## src/rtl/gcd_lcm_pkg.sv

```systemverilog
// Shared definitions for the GCD/LCM coprocessor unit and the decoder that launches it.
package gcd_lcm_pkg;

  typedef enum logic [2:0] {
    IDLE,
    GCD,
    DIV,
    MUL,
    DONE
  } gcd_state_t;

  localparam logic OP_GCD = 1'b0;
  localparam logic OP_LCM = 1'b1;

  localparam logic [6:0] OPC_GCD = 7'b0000000;
  localparam logic [6:0] OPC_LCM = 7'b0000001;

endpackage

```

## src/rtl/gcd_lcm_divmul.sv

```systemverilog
// Iterative WIDTH-cycle divider / multiplier sharing one {hi,lo} shift register
// and one adder/subtractor. A divide is started with go & !mul. Asserting
// go & mul while the divide finishes chains a multiply onto the fresh quotient,
// which stays in lo and becomes the multiplier, with no idle cycle in between.
module gcd_lcm_divmul
  import gcd_lcm_pkg::*;
#(
  parameter int WIDTH = 32
) (
  input  logic                 clk,
  input  logic                 reset_n,
  input  logic                 go,
  input  logic                 mul,
  input  logic [WIDTH-1:0]     x,
  input  logic [WIDTH-1:0]     y,
  output logic                 fin,
  output logic [2*WIDTH-1:0]   acc_next
);

  localparam int CW = $clog2(WIDTH);
  localparam logic [CW-1:0] LAST = CW'(WIDTH - 1);

  logic [WIDTH-1:0] hi;
  logic [WIDTH-1:0] lo;
  logic [WIDTH-1:0] opnd;
  logic             mode_mul;
  logic             active;
  logic [CW-1:0]    cnt;
  logic [WIDTH+1:0] add_x;
  logic [WIDTH+1:0] add_y;
  logic [WIDTH+1:0] sum;
  logic [WIDTH-1:0] hi_step;
  logic [WIDTH-1:0] lo_step;

  // One restoring-divide or shift-add step through the shared adder/subtractor.
  always_comb begin
    add_x = mode_mul ? {2'b00, hi} : {1'b0, hi, lo[WIDTH-1]};
    add_y = mode_mul ? {2'b00, opnd} : ~{2'b00, opnd};
    sum   = add_x + add_y + {{(WIDTH+1){1'b0}}, ~mode_mul};
    if (mode_mul) begin
      if (lo[0]) begin
        {hi_step, lo_step} = {sum[WIDTH:0], lo[WIDTH-1:1]};
      end else begin
        {hi_step, lo_step} = {1'b0, hi, lo[WIDTH-1:1]};
      end
    end else if (!sum[WIDTH+1]) begin
      {hi_step, lo_step} = {sum[WIDTH-1:0], lo[WIDTH-2:0], 1'b1};
    end else begin
      {hi_step, lo_step} = {hi[WIDTH-2:0], lo, 1'b0};
    end
    fin      = active && (cnt == LAST);
    acc_next = {hi_step, lo_step};
  end

  // Operand load, divide-to-multiply chaining and per-cycle stepping.
  always_ff @(posedge clk) begin
    if (!reset_n) begin
      hi       <= '0;
      lo       <= '0;
      opnd     <= '0;
      mode_mul <= 1'b0;
      active   <= 1'b0;
      cnt      <= '0;
    end else if (go && !mul) begin
      hi       <= '0;
      lo       <= x;
      opnd     <= y;
      mode_mul <= 1'b0;
      active   <= 1'b1;
      cnt      <= '0;
    end else if (go && mul) begin
      hi       <= '0;
      lo       <= active ? lo_step : lo;
      opnd     <= y;
      mode_mul <= 1'b1;
      active   <= 1'b1;
      cnt      <= '0;
    end else if (active) begin
      hi  <= hi_step;
      lo  <= lo_step;
      cnt <= cnt + CW'(1);
      if (fin) begin
        active <= 1'b0;
      end
    end
  end

endmodule

```

## src/rtl/gcd_lcm_unit.sv

```systemverilog
// Multi-cycle GCD/LCM execution unit: Stein GCD here, then for lcm a divide
// a/g and multiply (a/g)*b in the shared divmul datapath. busy stalls the pipe.
module gcd_lcm_unit
  import gcd_lcm_pkg::*;
#(
  parameter int WIDTH = 32
) (
  input  logic             clk,
  input  logic             reset_n,
  input  logic             start,
  input  logic             op,
  input  logic [WIDTH-1:0] a,
  input  logic [WIDTH-1:0] b,
  output logic             busy,
  output logic             done,
  output logic [WIDTH-1:0] result,
  output logic             ovf
);

  localparam int KW = $clog2(WIDTH);

  gcd_state_t state;
  gcd_state_t state_next;

  logic [WIDTH-1:0]   a_r;
  logic [WIDTH-1:0]   b_r;
  logic               op_r;
  logic [WIDTH-1:0]   u;
  logic [WIDTH-1:0]   v;
  logic [KW-1:0]      k;
  logic [WIDTH-1:0]   g;
  logic               match;
  logic               go;
  logic               mul;
  logic [WIDTH-1:0]   dm_y;
  logic               fin;
  logic [2*WIDTH-1:0] acc_next;
  logic               load_zero;
  logic               load_gcd;
  logic               load_prod;

  gcd_lcm_divmul #(
    .WIDTH(WIDTH)
  ) u_divmul (
    .clk      (clk),
    .reset_n  (reset_n),
    .go       (go),
    .mul      (mul),
    .x        (a_r),
    .y        (dm_y),
    .fin      (fin),
    .acc_next (acc_next)
  );

  // Next-state decode plus divmul handshake and result-load strobes.
  always_comb begin
    state_next = state;
    go         = 1'b0;
    mul        = 1'b0;
    dm_y       = b_r;
    load_zero  = 1'b0;
    load_gcd   = 1'b0;
    load_prod  = 1'b0;
    busy       = (state != IDLE);
    done       = (state == DONE);
    g          = u << k;
    match      = u[0] && v[0] && (u == v);
    unique case (state)
      IDLE: begin
        if (start) begin
          if (a == '0 || b == '0) begin
            state_next = DONE;
            load_zero  = 1'b1;
          end else begin
            state_next = GCD;
          end
        end
      end
      GCD: begin
        if (match) begin
          if (op_r == OP_LCM) begin
            state_next = DIV;
            go         = 1'b1;
            dm_y       = g;
          end else begin
            state_next = DONE;
            load_gcd   = 1'b1;
          end
        end
      end
      DIV: begin
        if (fin) begin
          state_next = MUL;
          go         = 1'b1;
          mul        = 1'b1;
        end
      end
      MUL: begin
        if (fin) begin
          state_next = DONE;
          load_prod  = 1'b1;
        end
      end
      DONE: begin
        state_next = IDLE;
      end
      default: begin
        state_next = IDLE;
      end
    endcase
  end

  // State register; reset drops any operation in flight back to IDLE.
  always_ff @(posedge clk) begin
    if (!reset_n) begin
      state <= IDLE;
    end else begin
      state <= state_next;
    end
  end

  // Operand latch at launch and one binary-GCD reduction step per GCD cycle.
  always_ff @(posedge clk) begin
    if (!reset_n) begin
      a_r  <= '0;
      b_r  <= '0;
      op_r <= OP_GCD;
      u    <= '0;
      v    <= '0;
      k    <= '0;
    end else if (state == IDLE) begin
      if (start) begin
        a_r  <= a;
        b_r  <= b;
        op_r <= op;
        u    <= a;
        v    <= b;
        k    <= '0;
      end
    end else if (state == GCD) begin
      if (!u[0] && !v[0]) begin
        u <= u >> 1;
        v <= v >> 1;
        k <= k + KW'(1);
      end else if (!u[0]) begin
        u <= u >> 1;
      end else if (!v[0]) begin
        v <= v >> 1;
      end else if (u > v) begin
        u <= (u - v) >> 1;
      end else if (v > u) begin
        v <= (v - u) >> 1;
      end
    end
  end

  // Result and overflow flag, written only on the edge that enters DONE.
  always_ff @(posedge clk) begin
    if (!reset_n) begin
      result <= '0;
      ovf    <= 1'b0;
    end else if (load_zero) begin
      result <= (op == OP_LCM) ? '0 : (a | b);
      ovf    <= 1'b0;
    end else if (load_gcd) begin
      result <= g;
      ovf    <= 1'b0;
    end else if (load_prod) begin
      result <= acc_next[WIDTH-1:0];
      ovf    <= |acc_next[2*WIDTH-1:WIDTH];
    end
  end

endmodule

```

## config.mk

```make
export PLATFORM = asap7
export DESIGN_NAME = gcd_lcm_unit
export DESIGN_NICKNAME = d
export VERILOG_FILES = /design/src/rtl/gcd_lcm_pkg.sv /design/src/rtl/gcd_lcm_divmul.sv /design/src/rtl/gcd_lcm_unit.sv
export SDC_FILE = /design/constraint.sdc
export NUM_CORES = 1
export LEC_CHECK = 0
export BUFFER_PORTS_ARGS = -buffer_cell BUFx2_ASAP7_75t_R
export CORE_ASPECT_RATIO = 0.5
export CORE_MARGIN = 1
export CORE_UTILIZATION = 55
export CORNER = BC
export CTS_CLUSTER_DIAMETER = 25
export DETAILED_ROUTE_END_ITERATION = 12
export PLACE_DENSITY = 0.74
export SLEW_MARGIN = 5
export SYNTH_ARGS = -nofsm -noshare
export SYNTH_HDL_FRONTEND = slang
export SYNTH_SLANG_ARGS = --single-unit
```

## constraint.sdc

```tcl
# times in ps, capacitances in fF
create_clock -name clk -period 610 [get_ports clk]
set_input_delay 122 -clock clk [delete_from_list [all_inputs] [get_ports clk]]
set_output_delay 122 -clock clk [all_outputs]
set_load 5 [all_outputs]
```

### Word level (Yosys, flattened, before mapping)

Cells that the tools add are included.

| storage, ports and cells | value |
|---|---|
| latch bits | 0 |
| ROM bits | 0 |
| bits of input ports | 68 |
| memories | 0 |
| bits in registers | 273 |
| memory bits (writable) | 0 |
| output and inout port bits | 35 |
| logic and storage cells | 136 |

| cells by class | value |
|---|---|
| shifts and indexed selects | 1 |
| magnitude comparators | 2 |
| bitwise gates (word level) | 4 |
| multipliers | 0 |
| $add $sub $neg | 6 |
| multiplexer cells | 61 |
| reduce and logical (&&, ||, !) cells | 31 |
| eq/ne operators | 14 |
| divide/modulo/power cells | 0 |

Operators by type and width:

| kind | count |
|---|---|
| 32-bit 2-to-1 mux | 31 |
| 32-bit greater-than comparator | 2 |
| 32-bit logical NOT | 2 |
| 32-bit subtractor | 2 |
| 34-bit by 1-bit adder with 34-bit output | 1 |
| 34-bit adder | 1 |
| 34-bit 2-to-1 mux | 1 |
| 32-bit inverter with 34-bit output | 1 |
| 33-bit 2-to-1 mux | 1 |
| 32-bit equality test | 1 |
| 32-bit OR | 1 |
| 32-bit OR reduction | 1 |
| 32-bit by 5-bit << shifter with 32-bit output | 1 |
| 5-bit 2-to-1 mux | 4 |
| 3-bit 2-to-1 mux | 6 |
| 1-bit 2-to-1 mux | 16 |
| 4-bit by 1-bit inequality test with 1-bit output (second input constant) | 3 |
| 3-bit one-hot mux with 4 select lines | 1 |
| 5-bit by 1-bit adder with 5-bit output (second input constant) | 2 |
| 3-bit nonzero test | 3 |
| 2-bit inequality test (second input constant) | 4 |
| 4-bit AND reduction | 2 |
| 2-bit nonzero test | 4 |
| 3-bit by 2-bit equality test with 1-bit output (second input constant) | 2 |
| 15 further kinds | 26 |

### Longest topological paths before layout

Gate-level depths: netlist of the first run.

| logic depth | value |
|---|---|
| word-level depth | 9 |
| mapped depth | 28 |
| gate-level depth less buffers | 17 |

### By module

Synthesis of the first run repeated with hierarchy kept, for this count alone.

| unflattened totals | value |
|---|---|
| cell total of the unflattened synthesis | 3371 |
| area total of the unflattened synthesis | 391.342 µm² |

By module, submodules not included:

| module | sequential area each (µm²) | instances | area an instance (µm²) | cells each |
|---|---|---|---|---|
| gcd_lcm_unit | 49.572 | 1 | 226.967 | 1940 |
| gcd_lcm_divmul | 30.035 | 1 | 164.375 | 1431 |

### Least setup slack after synthesis of the first run

Ideal clock, no wire load.

| timing path | value |
|---|---|
| path kind | register -> register |
| start point | reg u_divmul.mode_mul |
| end point | reg ovf |
| slack | 24.5 ps |
| buffers on the path | 10 |
| data arrival time | 578.6 ps |
| setup time | 6.9 ps |
| clock period less this slack | 585.5 ps |
| required time | 603.1 ps |
| cell stages (with the launch flop) | 28 |
| path through | DFFHQNx1 BUFx6f BUFx12f BUFx3 BUFx2 BUFx2 BUFx2 BUFx2 BUFx2 BUFx2 OR3x1 INVx1 AO21x1 FAx1 INVx1 AND4x1 AOI211x1 NOR3x1 OAI21x1 AOI21x1 OR3x1 BUFx6f AND3x1 AO221x1 OR3x1 OR5x1 OR5x1 OA21x2 |

| on the way | value |
|---|---|
| longest elaborated chain between the ends | 6 |
| elaborated cells on any way between the ends | 9 |
| classes of those cells | add/sub (2); mux (5); bitwise (1); reduce/logical (1) |

RTL lines:

| item | line | source |
|---|---|---|
| start, declared | gcd_lcm_divmul.sv:26 | `logic mode_mul;` |
| start signal, assigned | gcd_lcm_divmul.sv:61 | `mode_mul <= 1'b0;` |
| start signal, assigned | gcd_lcm_divmul.sv:68 | `mode_mul <= 1'b0;` |
| start signal, assigned | gcd_lcm_divmul.sv:75 | `mode_mul <= 1'b1;` |
| 33-bit 2-to-1 mux or 34-bit 2-to-1 mux (tied branches) | gcd_lcm_divmul.sv:37, gcd_lcm_divmul.sv:38 |  |
| 34-bit adder | gcd_lcm_divmul.sv:39 | `sum = add_x + add_y + {{(WIDTH+1){1'b0}}, ~mode_mul};` |
| 34-bit by 1-bit adder with 34-bit output | gcd_lcm_divmul.sv:39 |  |
| 32-bit 2-to-1 mux (on tied branches) | gcd_lcm_divmul.sv:46, gcd_lcm_divmul.sv:41 |  |
| 32-bit 2-to-1 mux (*) | gcd_lcm_divmul.sv:40 | `if (mode_mul) begin` |
| 32-bit OR reduction (*) | gcd_lcm_unit.sv:170 | `ovf <= \|acc_next[2*WIDTH-1:WIDTH];` |
| end signal, assigned | gcd_lcm_unit.sv:170 |  |
| end, declared | gcd_lcm_unit.sv:17 | `output logic ovf` |

Mark *: on every way between the ends. The rest lies on a longest branch, timed or not.
A chain may end at the register's enable or synchronous reset.

### Worst setup path in the final report of the first run

Ends and elaborated chain as after synthesis.

==> out/metrics.cfg, run 1 <==
[run_status]
outcome=finished clean

[sta]
finalMaxSlewViolations=0
fin_setup_tns_ps=0
relSlewSlack=0.168
min_period_ps=520
period_share=0.852
skew_ps=8.99
hold_violations=0
fin_ws_ps=90.0
worst_pin_slew_ps=266
finalSetupViolations=0
timing.fmax_mhz=1920
rsz0062_at_grt=no

[routing]
wl_m2_um=3580
via_count=30900
m3_length_um=4730
dr.pass1.iters=5
drcViolationCount=0
finalWirelength_um=10200
vias_per_cell=9.46
antenna_left=0
wl_per_cell_um=3.12
wl_m4_um=1650
drt_iter0_drc=975

[grt]
grt_max_degree=102
grt_pass1_wl_um=15000
grt_pass1_vias=26400
grt_overflow=0
grtUsageTotal=0.150

[run]
cap_violations=0

[final_layout]
fin_area_um2=372
syn2layout_area_growth_pct=0.595
n_antenna_cell=0
finalNetCount=3159
layout_commonest_cell=AO21x1
layout-drive-gt1-share=0.418
fill_cells=3506
layout_common_cells=399 x AO21x1, 320 x OA211x2, 281 x AND2x2

[setup_path]
crit_arrival_ps=584
path_depth=16
required_ps=674
crit_chain=BUFx6f -> AND2x2 -> AO21x1 -> XNOR2x1 -> AND2x4 -> AO21x1 -> AO21x2 -> AO21x2 -> OR3x1 -> BUFx3 -> AND3x1 -> AOI211x1 -> AND5x1 -> NAND3x1 -> OR5x1 -> OA21x2
cp.buffers_inverters=2
max_stage_delay_ps=76
slowest_stage=DFFHQNx3
crit_fanout=45
crit_family=simple AND/OR/NAND/NOR gates
reg2reg_slack_ps=90
path_class=reg -> reg
startpoint_type=flop
r2r_cells=16
r2r-end=ovf
cp-end-kind=flop
crit-reg2reg-launch=u_divmul.mode_mul

[synthesis]
synth_top_area_share=0.215
ys_async_sr_fraction=0
ys_ff_latch=273
synth_cell_types=48
syn_area_um2=370
synth_top_area_cell=DFFHQNx1
avgSynthCellArea_um2=0.115
synthTopCellsByArea=DFFHQNx1 22%, OA211x2 10%, AO21x1 9.4%, AND2x2 6.6%, NAND2x1 6.1%
yosys_most_used_dff=DFFHQNx1
synth_seq_area_share=0.215
synth_cells=3209
ys_warn_count=1
syn_nets=3280

[cts]
cts_resized=0
clk_latency_ps=70
root_buffer=BUFx8
cts_made_buffers=16
holdBufCountCts=0
cts_tree=built
clock_sinks=273
cts_buffer_depth=3
postCtsSetupBuffers=0
clk_pin_slew_ps=18
htreeDepth=1

[min_path]
hp-start=a_r[15]
min_to=u_divmul.lo[15]
hold_path_class=reg -> reg
whs_path_depth=1

[placement]
gp_congestion=0.623
port_buffers=102
dp_slack_ps=99.4
dp_hpwl_um=7330
placed_area_um2=365

[floorplan]
fp-row-count=67
design.core.area_um2=662
start_util=0.558
die-area_um2=786
dieWidth_um=38.7
io_pins=103
fp.dieH_um=20.3

[power_and_ir_drop]
vdd_drop_max_mv=3.38
power_density_nw_per_um2=9160
leakage_uw=0.275

[flip-flops by register name, indices dropped and copies added (netlist names), 5 cells and up]
name	cells
u	32
u_divmul.cnt	5
result	32
v	32
b_r	32
u_divmul.hi	32
a_r	32
u_divmul.opnd	32
u_divmul.lo	32
k	5
[cell usage after synthesis, types with 65 or more instances]
cell,count
OA211x2,320
XNOR2x2,115
OR2x2,106
AND3x1,80
AND2x2,281
BUFx2,261
OR3x1,65
OA21x2,180
AO221x1,88
NOR2x1,113
AO21x1,399
NAND2x1,257
DFFHQNx1,273
INVx1,228
[routing by layer]
layer	vias up	GRT usage
M1	11100	-
M2	16700	0.370
M3	2788	0.293
M4	240	0.0425
M5	4	0.0210
M6	2	0
M7	-	0
[metrics by stage]
| stage | instances | utilization | total power [uW] | hold WS [ps] |
|---|---|---|---|---|
| CTS | 3266 | 0.562 | 3380 | 36.7 |
| global placement | 3238 | 0.551 | 2810 | 41.2 |
| floorplan | 3209 | - | 2620 | 40.5 |
| detailed placement | 3238 | 0.551 | 2820 | 41.3 |
| finish | 3266 | 0.562 | 3410 | 36.0 |
| global route | 3266 | 0.562 | 3480 | 38.4 |
[kinds of logic after synthesis]
kind of cell,Yosys count,synth area share
AOI/OAI and AO/OA,1208,0.365
and+or+nand+nor,1019,0.251
buffers and inverters,505,0.0839
DFF,273,0.215
xor gates and xnor gates,149,0.0650
adders and majority gates,55,0.0201
[worst max-delay path by stage]
stage / startpoint / to / slack (ps)
6_report: u_divmul.mode_mul / ovf / 90
3_3_place_gp: u_divmul.mode_mul / ovf / 106
4_1_cts: u_divmul.mode_mul / ovf / 99
2_1_floorplan: u_divmul.mode_mul / ovf / 25
3_5_place_dp: u_divmul.mode_mul / ovf / 99
5_1_grt: u_divmul.mode_mul / ovf / 76
[final cells by class]
| type | instances | area, um2 | share of cell area |
|---|---|---|---|
| clock buffers | 23 | 6.31 | 0.0170 |
| clock inverters | 5 | 0.933 | 0.00251 |
| inverters | 229 | 10.1 | 0.0270 |
| multi-input cells | 2431 | 259 | 0.697 |
| flip-flops and latches | 273 | 79.7 | 0.214 |
| well taps | 168 | 4.90 | 0.0132 |
| repair buffers | 137 | 10.9 | 0.0292 |
[power by group]
part | internal, uW | switching (uW)
sequential | 790 | 89.8
clock | 297 | 274
combinational | 989 | 966
total | 2080 | 1330
Note: power is estimated with default switching activity, not from simulation.
==> run 2: changes to the inputs <==
--- a/config.mk
+++ b/config.mk
@@ -10,6 +10,7 @@
 export CORE_MARGIN = 1
 export CORE_UTILIZATION = 55
 export CORNER = BC
+export CTS_BUF_LIST = BUFx8_ASAP7_75t_R
 export CTS_CLUSTER_DIAMETER = 25
 export DETAILED_ROUTE_END_ITERATION = 12
 export PLACE_DENSITY = 0.74
==> run 2 against run 1 <==
Effect of this change:
- power fell by 0.70%
- non-clock buffer count stayed put
- global-route usage barely moved
- via count increased by 0.37%
- die area stayed put
- clock-buffer cell count is 13 higher
- worst setup slack improved by 1.4 ps
- final area barely moved
- first-iteration DRC count up 4.0%
- flip-flop and latch count unchanged
- wire length is 0.28% higher
- cell count rose by 0.70%
- largest power group unchanged
==> out/metrics.cfg, run 2 (synthesis gave the netlist of run 1 again) <==
[run_status]
outcome=finished clean  ; unchanged

[power_and_ir_drop]
leakage_uw=0.274  ; was 0.275 uW
power_density_nw_per_um2=9090  ; was 9160 nW/um2
vdd_drop_max_mv=3.11  ; was 3.38 mV

[setup_path]
crit_chain=BUFx6f -> BUFx3 -> NOR2x1 -> AO21x1 -> AO221x1 -> AO21x1 -> AO21x2 -> AO21x2 -> OR3x1 -> BUFx3 -> AND3x1 -> AOI211x1 -> AND5x1 -> NAND3x1 -> OR5x1 -> OA21x2  ; was BUFx6f -> AND2x2 -> AO21x1 -> XNOR2x1 -> AND2x4 -> AO21x1 -> AO21x2 -> AO21x2 -> OR3x1 -> BUFx3 -> AND3x1 -> AOI211x1 -> AND5x1 -> NAND3x1 -> OR5x1 -> OA21x2
r2r_cells=16  ; unchanged
startpoint_type=flop  ; unchanged
required_ps=677  ; was 674 ps
slowest_stage=DFFHQNx3  ; unchanged
path_depth=16  ; unchanged
cp-end-kind=flop  ; unchanged
crit_family=simple AND/OR/NAND/NOR gates  ; unchanged
crit_arrival_ps=585  ; was 584 ps
crit_fanout=45  ; unchanged
max_stage_delay_ps=73  ; was 76 ps
path_class=reg -> reg  ; unchanged
cp.buffers_inverters=3  ; was 2

[floorplan]
io_pins=103  ; unchanged
fp-row-count=67  ; unchanged
fp.dieH_um=20.3  ; unchanged
die-area_um2=786  ; unchanged
design.core.area_um2=662  ; unchanged
dieWidth_um=38.7  ; unchanged
start_util=0.558  ; unchanged

[cts]
postCtsSetupBuffers=0  ; unchanged
cts_tree=built  ; unchanged
htreeDepth=1  ; unchanged
cts_buffer_depth=3  ; unchanged
clk_latency_ps=70  ; about the same
cts_resized=0  ; unchanged
clk_pin_slew_ps=13  ; was 18 ps
clock_sinks=273  ; unchanged
root_buffer=BUFx8  ; unchanged
holdBufCountCts=0  ; unchanged
cts_made_buffers=31  ; was 16

[routing]
dr.pass1.iters=5  ; unchanged
wl_m4_um=1620  ; was 1650 um
drt_iter0_drc=1014  ; was 975
drcViolationCount=0  ; unchanged
antenna_left=0  ; unchanged
wl_m2_um=3600  ; was 3580 um
finalWirelength_um=10200  ; about the same
vias_per_cell=9.43  ; was 9.46
via_count=31000  ; was 30900
wl_per_cell_um=3.11  ; was 3.12 um
m3_length_um=4740  ; was 4730 um

[placement]
dp_slack_ps=99.4  ; unchanged
placed_area_um2=365  ; unchanged
dp_hpwl_um=7330  ; unchanged
gp_congestion=0.623  ; unchanged
port_buffers=102  ; unchanged

[sta]
fin_setup_tns_ps=0  ; unchanged
finalSetupViolations=0  ; unchanged
min_period_ps=519  ; was 520 ps
relSlewSlack=0.176  ; was 0.168
timing.fmax_mhz=1930  ; was 1920 MHz
period_share=0.850  ; was 0.852
worst_pin_slew_ps=264  ; was 266 ps
hold_violations=0  ; unchanged
fin_ws_ps=91.4  ; was 90.0 ps
finalMaxSlewViolations=0  ; unchanged
rsz0062_at_grt=no  ; unchanged
skew_ps=6.77  ; was 8.99 ps

[grt]
grt_overflow=0  ; unchanged
grt_max_degree=102  ; unchanged
grt_pass1_wl_um=15000  ; about the same
grtUsageTotal=0.150  ; about the same
grt_pass1_vias=26400  ; about the same

[final_layout]
seqCellArea_um2=79.7  ; unchanged
layout_commonest_cell=AO21x1  ; unchanged
layout_common_cells=399 x AO21x1, 320 x OA211x2, 281 x AND2x2  ; unchanged
n_antenna_cell=0  ; unchanged
layout-drive-gt1-share=0.421  ; was 0.418
fill_cells=3523  ; was 3506
syn2layout_area_growth_pct=0.584  ; was 0.595%
multiInputGateArea_um2=259  ; unchanged
finalNetCount=3174  ; was 3159
fin_area_um2=372  ; about the same

[run]
cap_violations=0  ; unchanged

[min_path]
hold_path_class=reg -> reg  ; unchanged
whs_path_depth=1  ; unchanged

[run 2: cell count changes in the layout (fill, tap and decap cells not counted), moves of 2 or more]
cell	before	now
BUFx4f	3	0
INVx3	3	5
BUFx8	3	36
BUFx16f	14	0
INVx2	1	7
BUFx24	2	0
INVx1	227	231
[run 2: worst register-to-register path: stages, from the launching register on]
cell,delay [ps]
DFFHQNx3,73
BUFx6f,35
BUFx3,60
NOR2x1,17
AO21x1,17
AO221x1,24
AO21x1,20
AO21x2,23
AO21x2,22
OR3x1,63
BUFx3,39
AND3x1,16
AOI211x1,15
AND5x1,35
NAND3x1,9
OR5x1,31
OA21x2,17
[run 2: path summary, 6_finish.rpt]
path	start	endpoint	slack, ps
worst max-delay path	u_divmul.mode_mul	ovf	91
worst min-delay path	a_r[10]	u_divmul.lo[10]	40
worst max register to register	u_divmul.mode_mul	ovf	91
worst min register to register	a_r[10]	u_divmul.lo[10]	40
[run 2: area by class of cell]
| type | count | share of cell area |
|---|---|---|
| multi-input cells | 2431 | 0.697 |
| repair buffers | 137 | 0.0292 |
| clock inverters | 15 | 0.00243 |
| clock buffers | 36 | 0.0169 |
| well taps | 168 | 0.0132 |
| flip-flops and latches | 273 | 0.214 |
| inverters | 229 | 0.0271 |
[run 2: metrics by stage]
stage	hold slack (ps)	utilization	std cells	power, uW
detailed placement	41.3	0.551	3238	2820
floorplan	40.5	-	3209	2620
global placement	41.2	0.551	3238	2810
finish	39.5	0.562	3289	3380
CTS	37.8	0.562	3289	3350
global route	40.4	0.562	3289	3450
[run 2: per-layer routing]
metal | part of all wire | global-route usage | up-vias
M1 | - | - | 11200
M3 | 0.46 | 0.293 | 2720
M5 | 0.027 | 0.0236 | 4
M2 | 0.35 | 0.367 | 16800
M4 | 0.16 | 0.0464 | 285
M7 | 0 | 0 | -
M6 | 0 | 0 | 2
[run 2: power by group]
group	total, uW	internal (uW)	switching, uW
Clock	544	274	269
Combinational	1960	989	967
Sequential	883	793	89.8
Total	3380	2060	1330
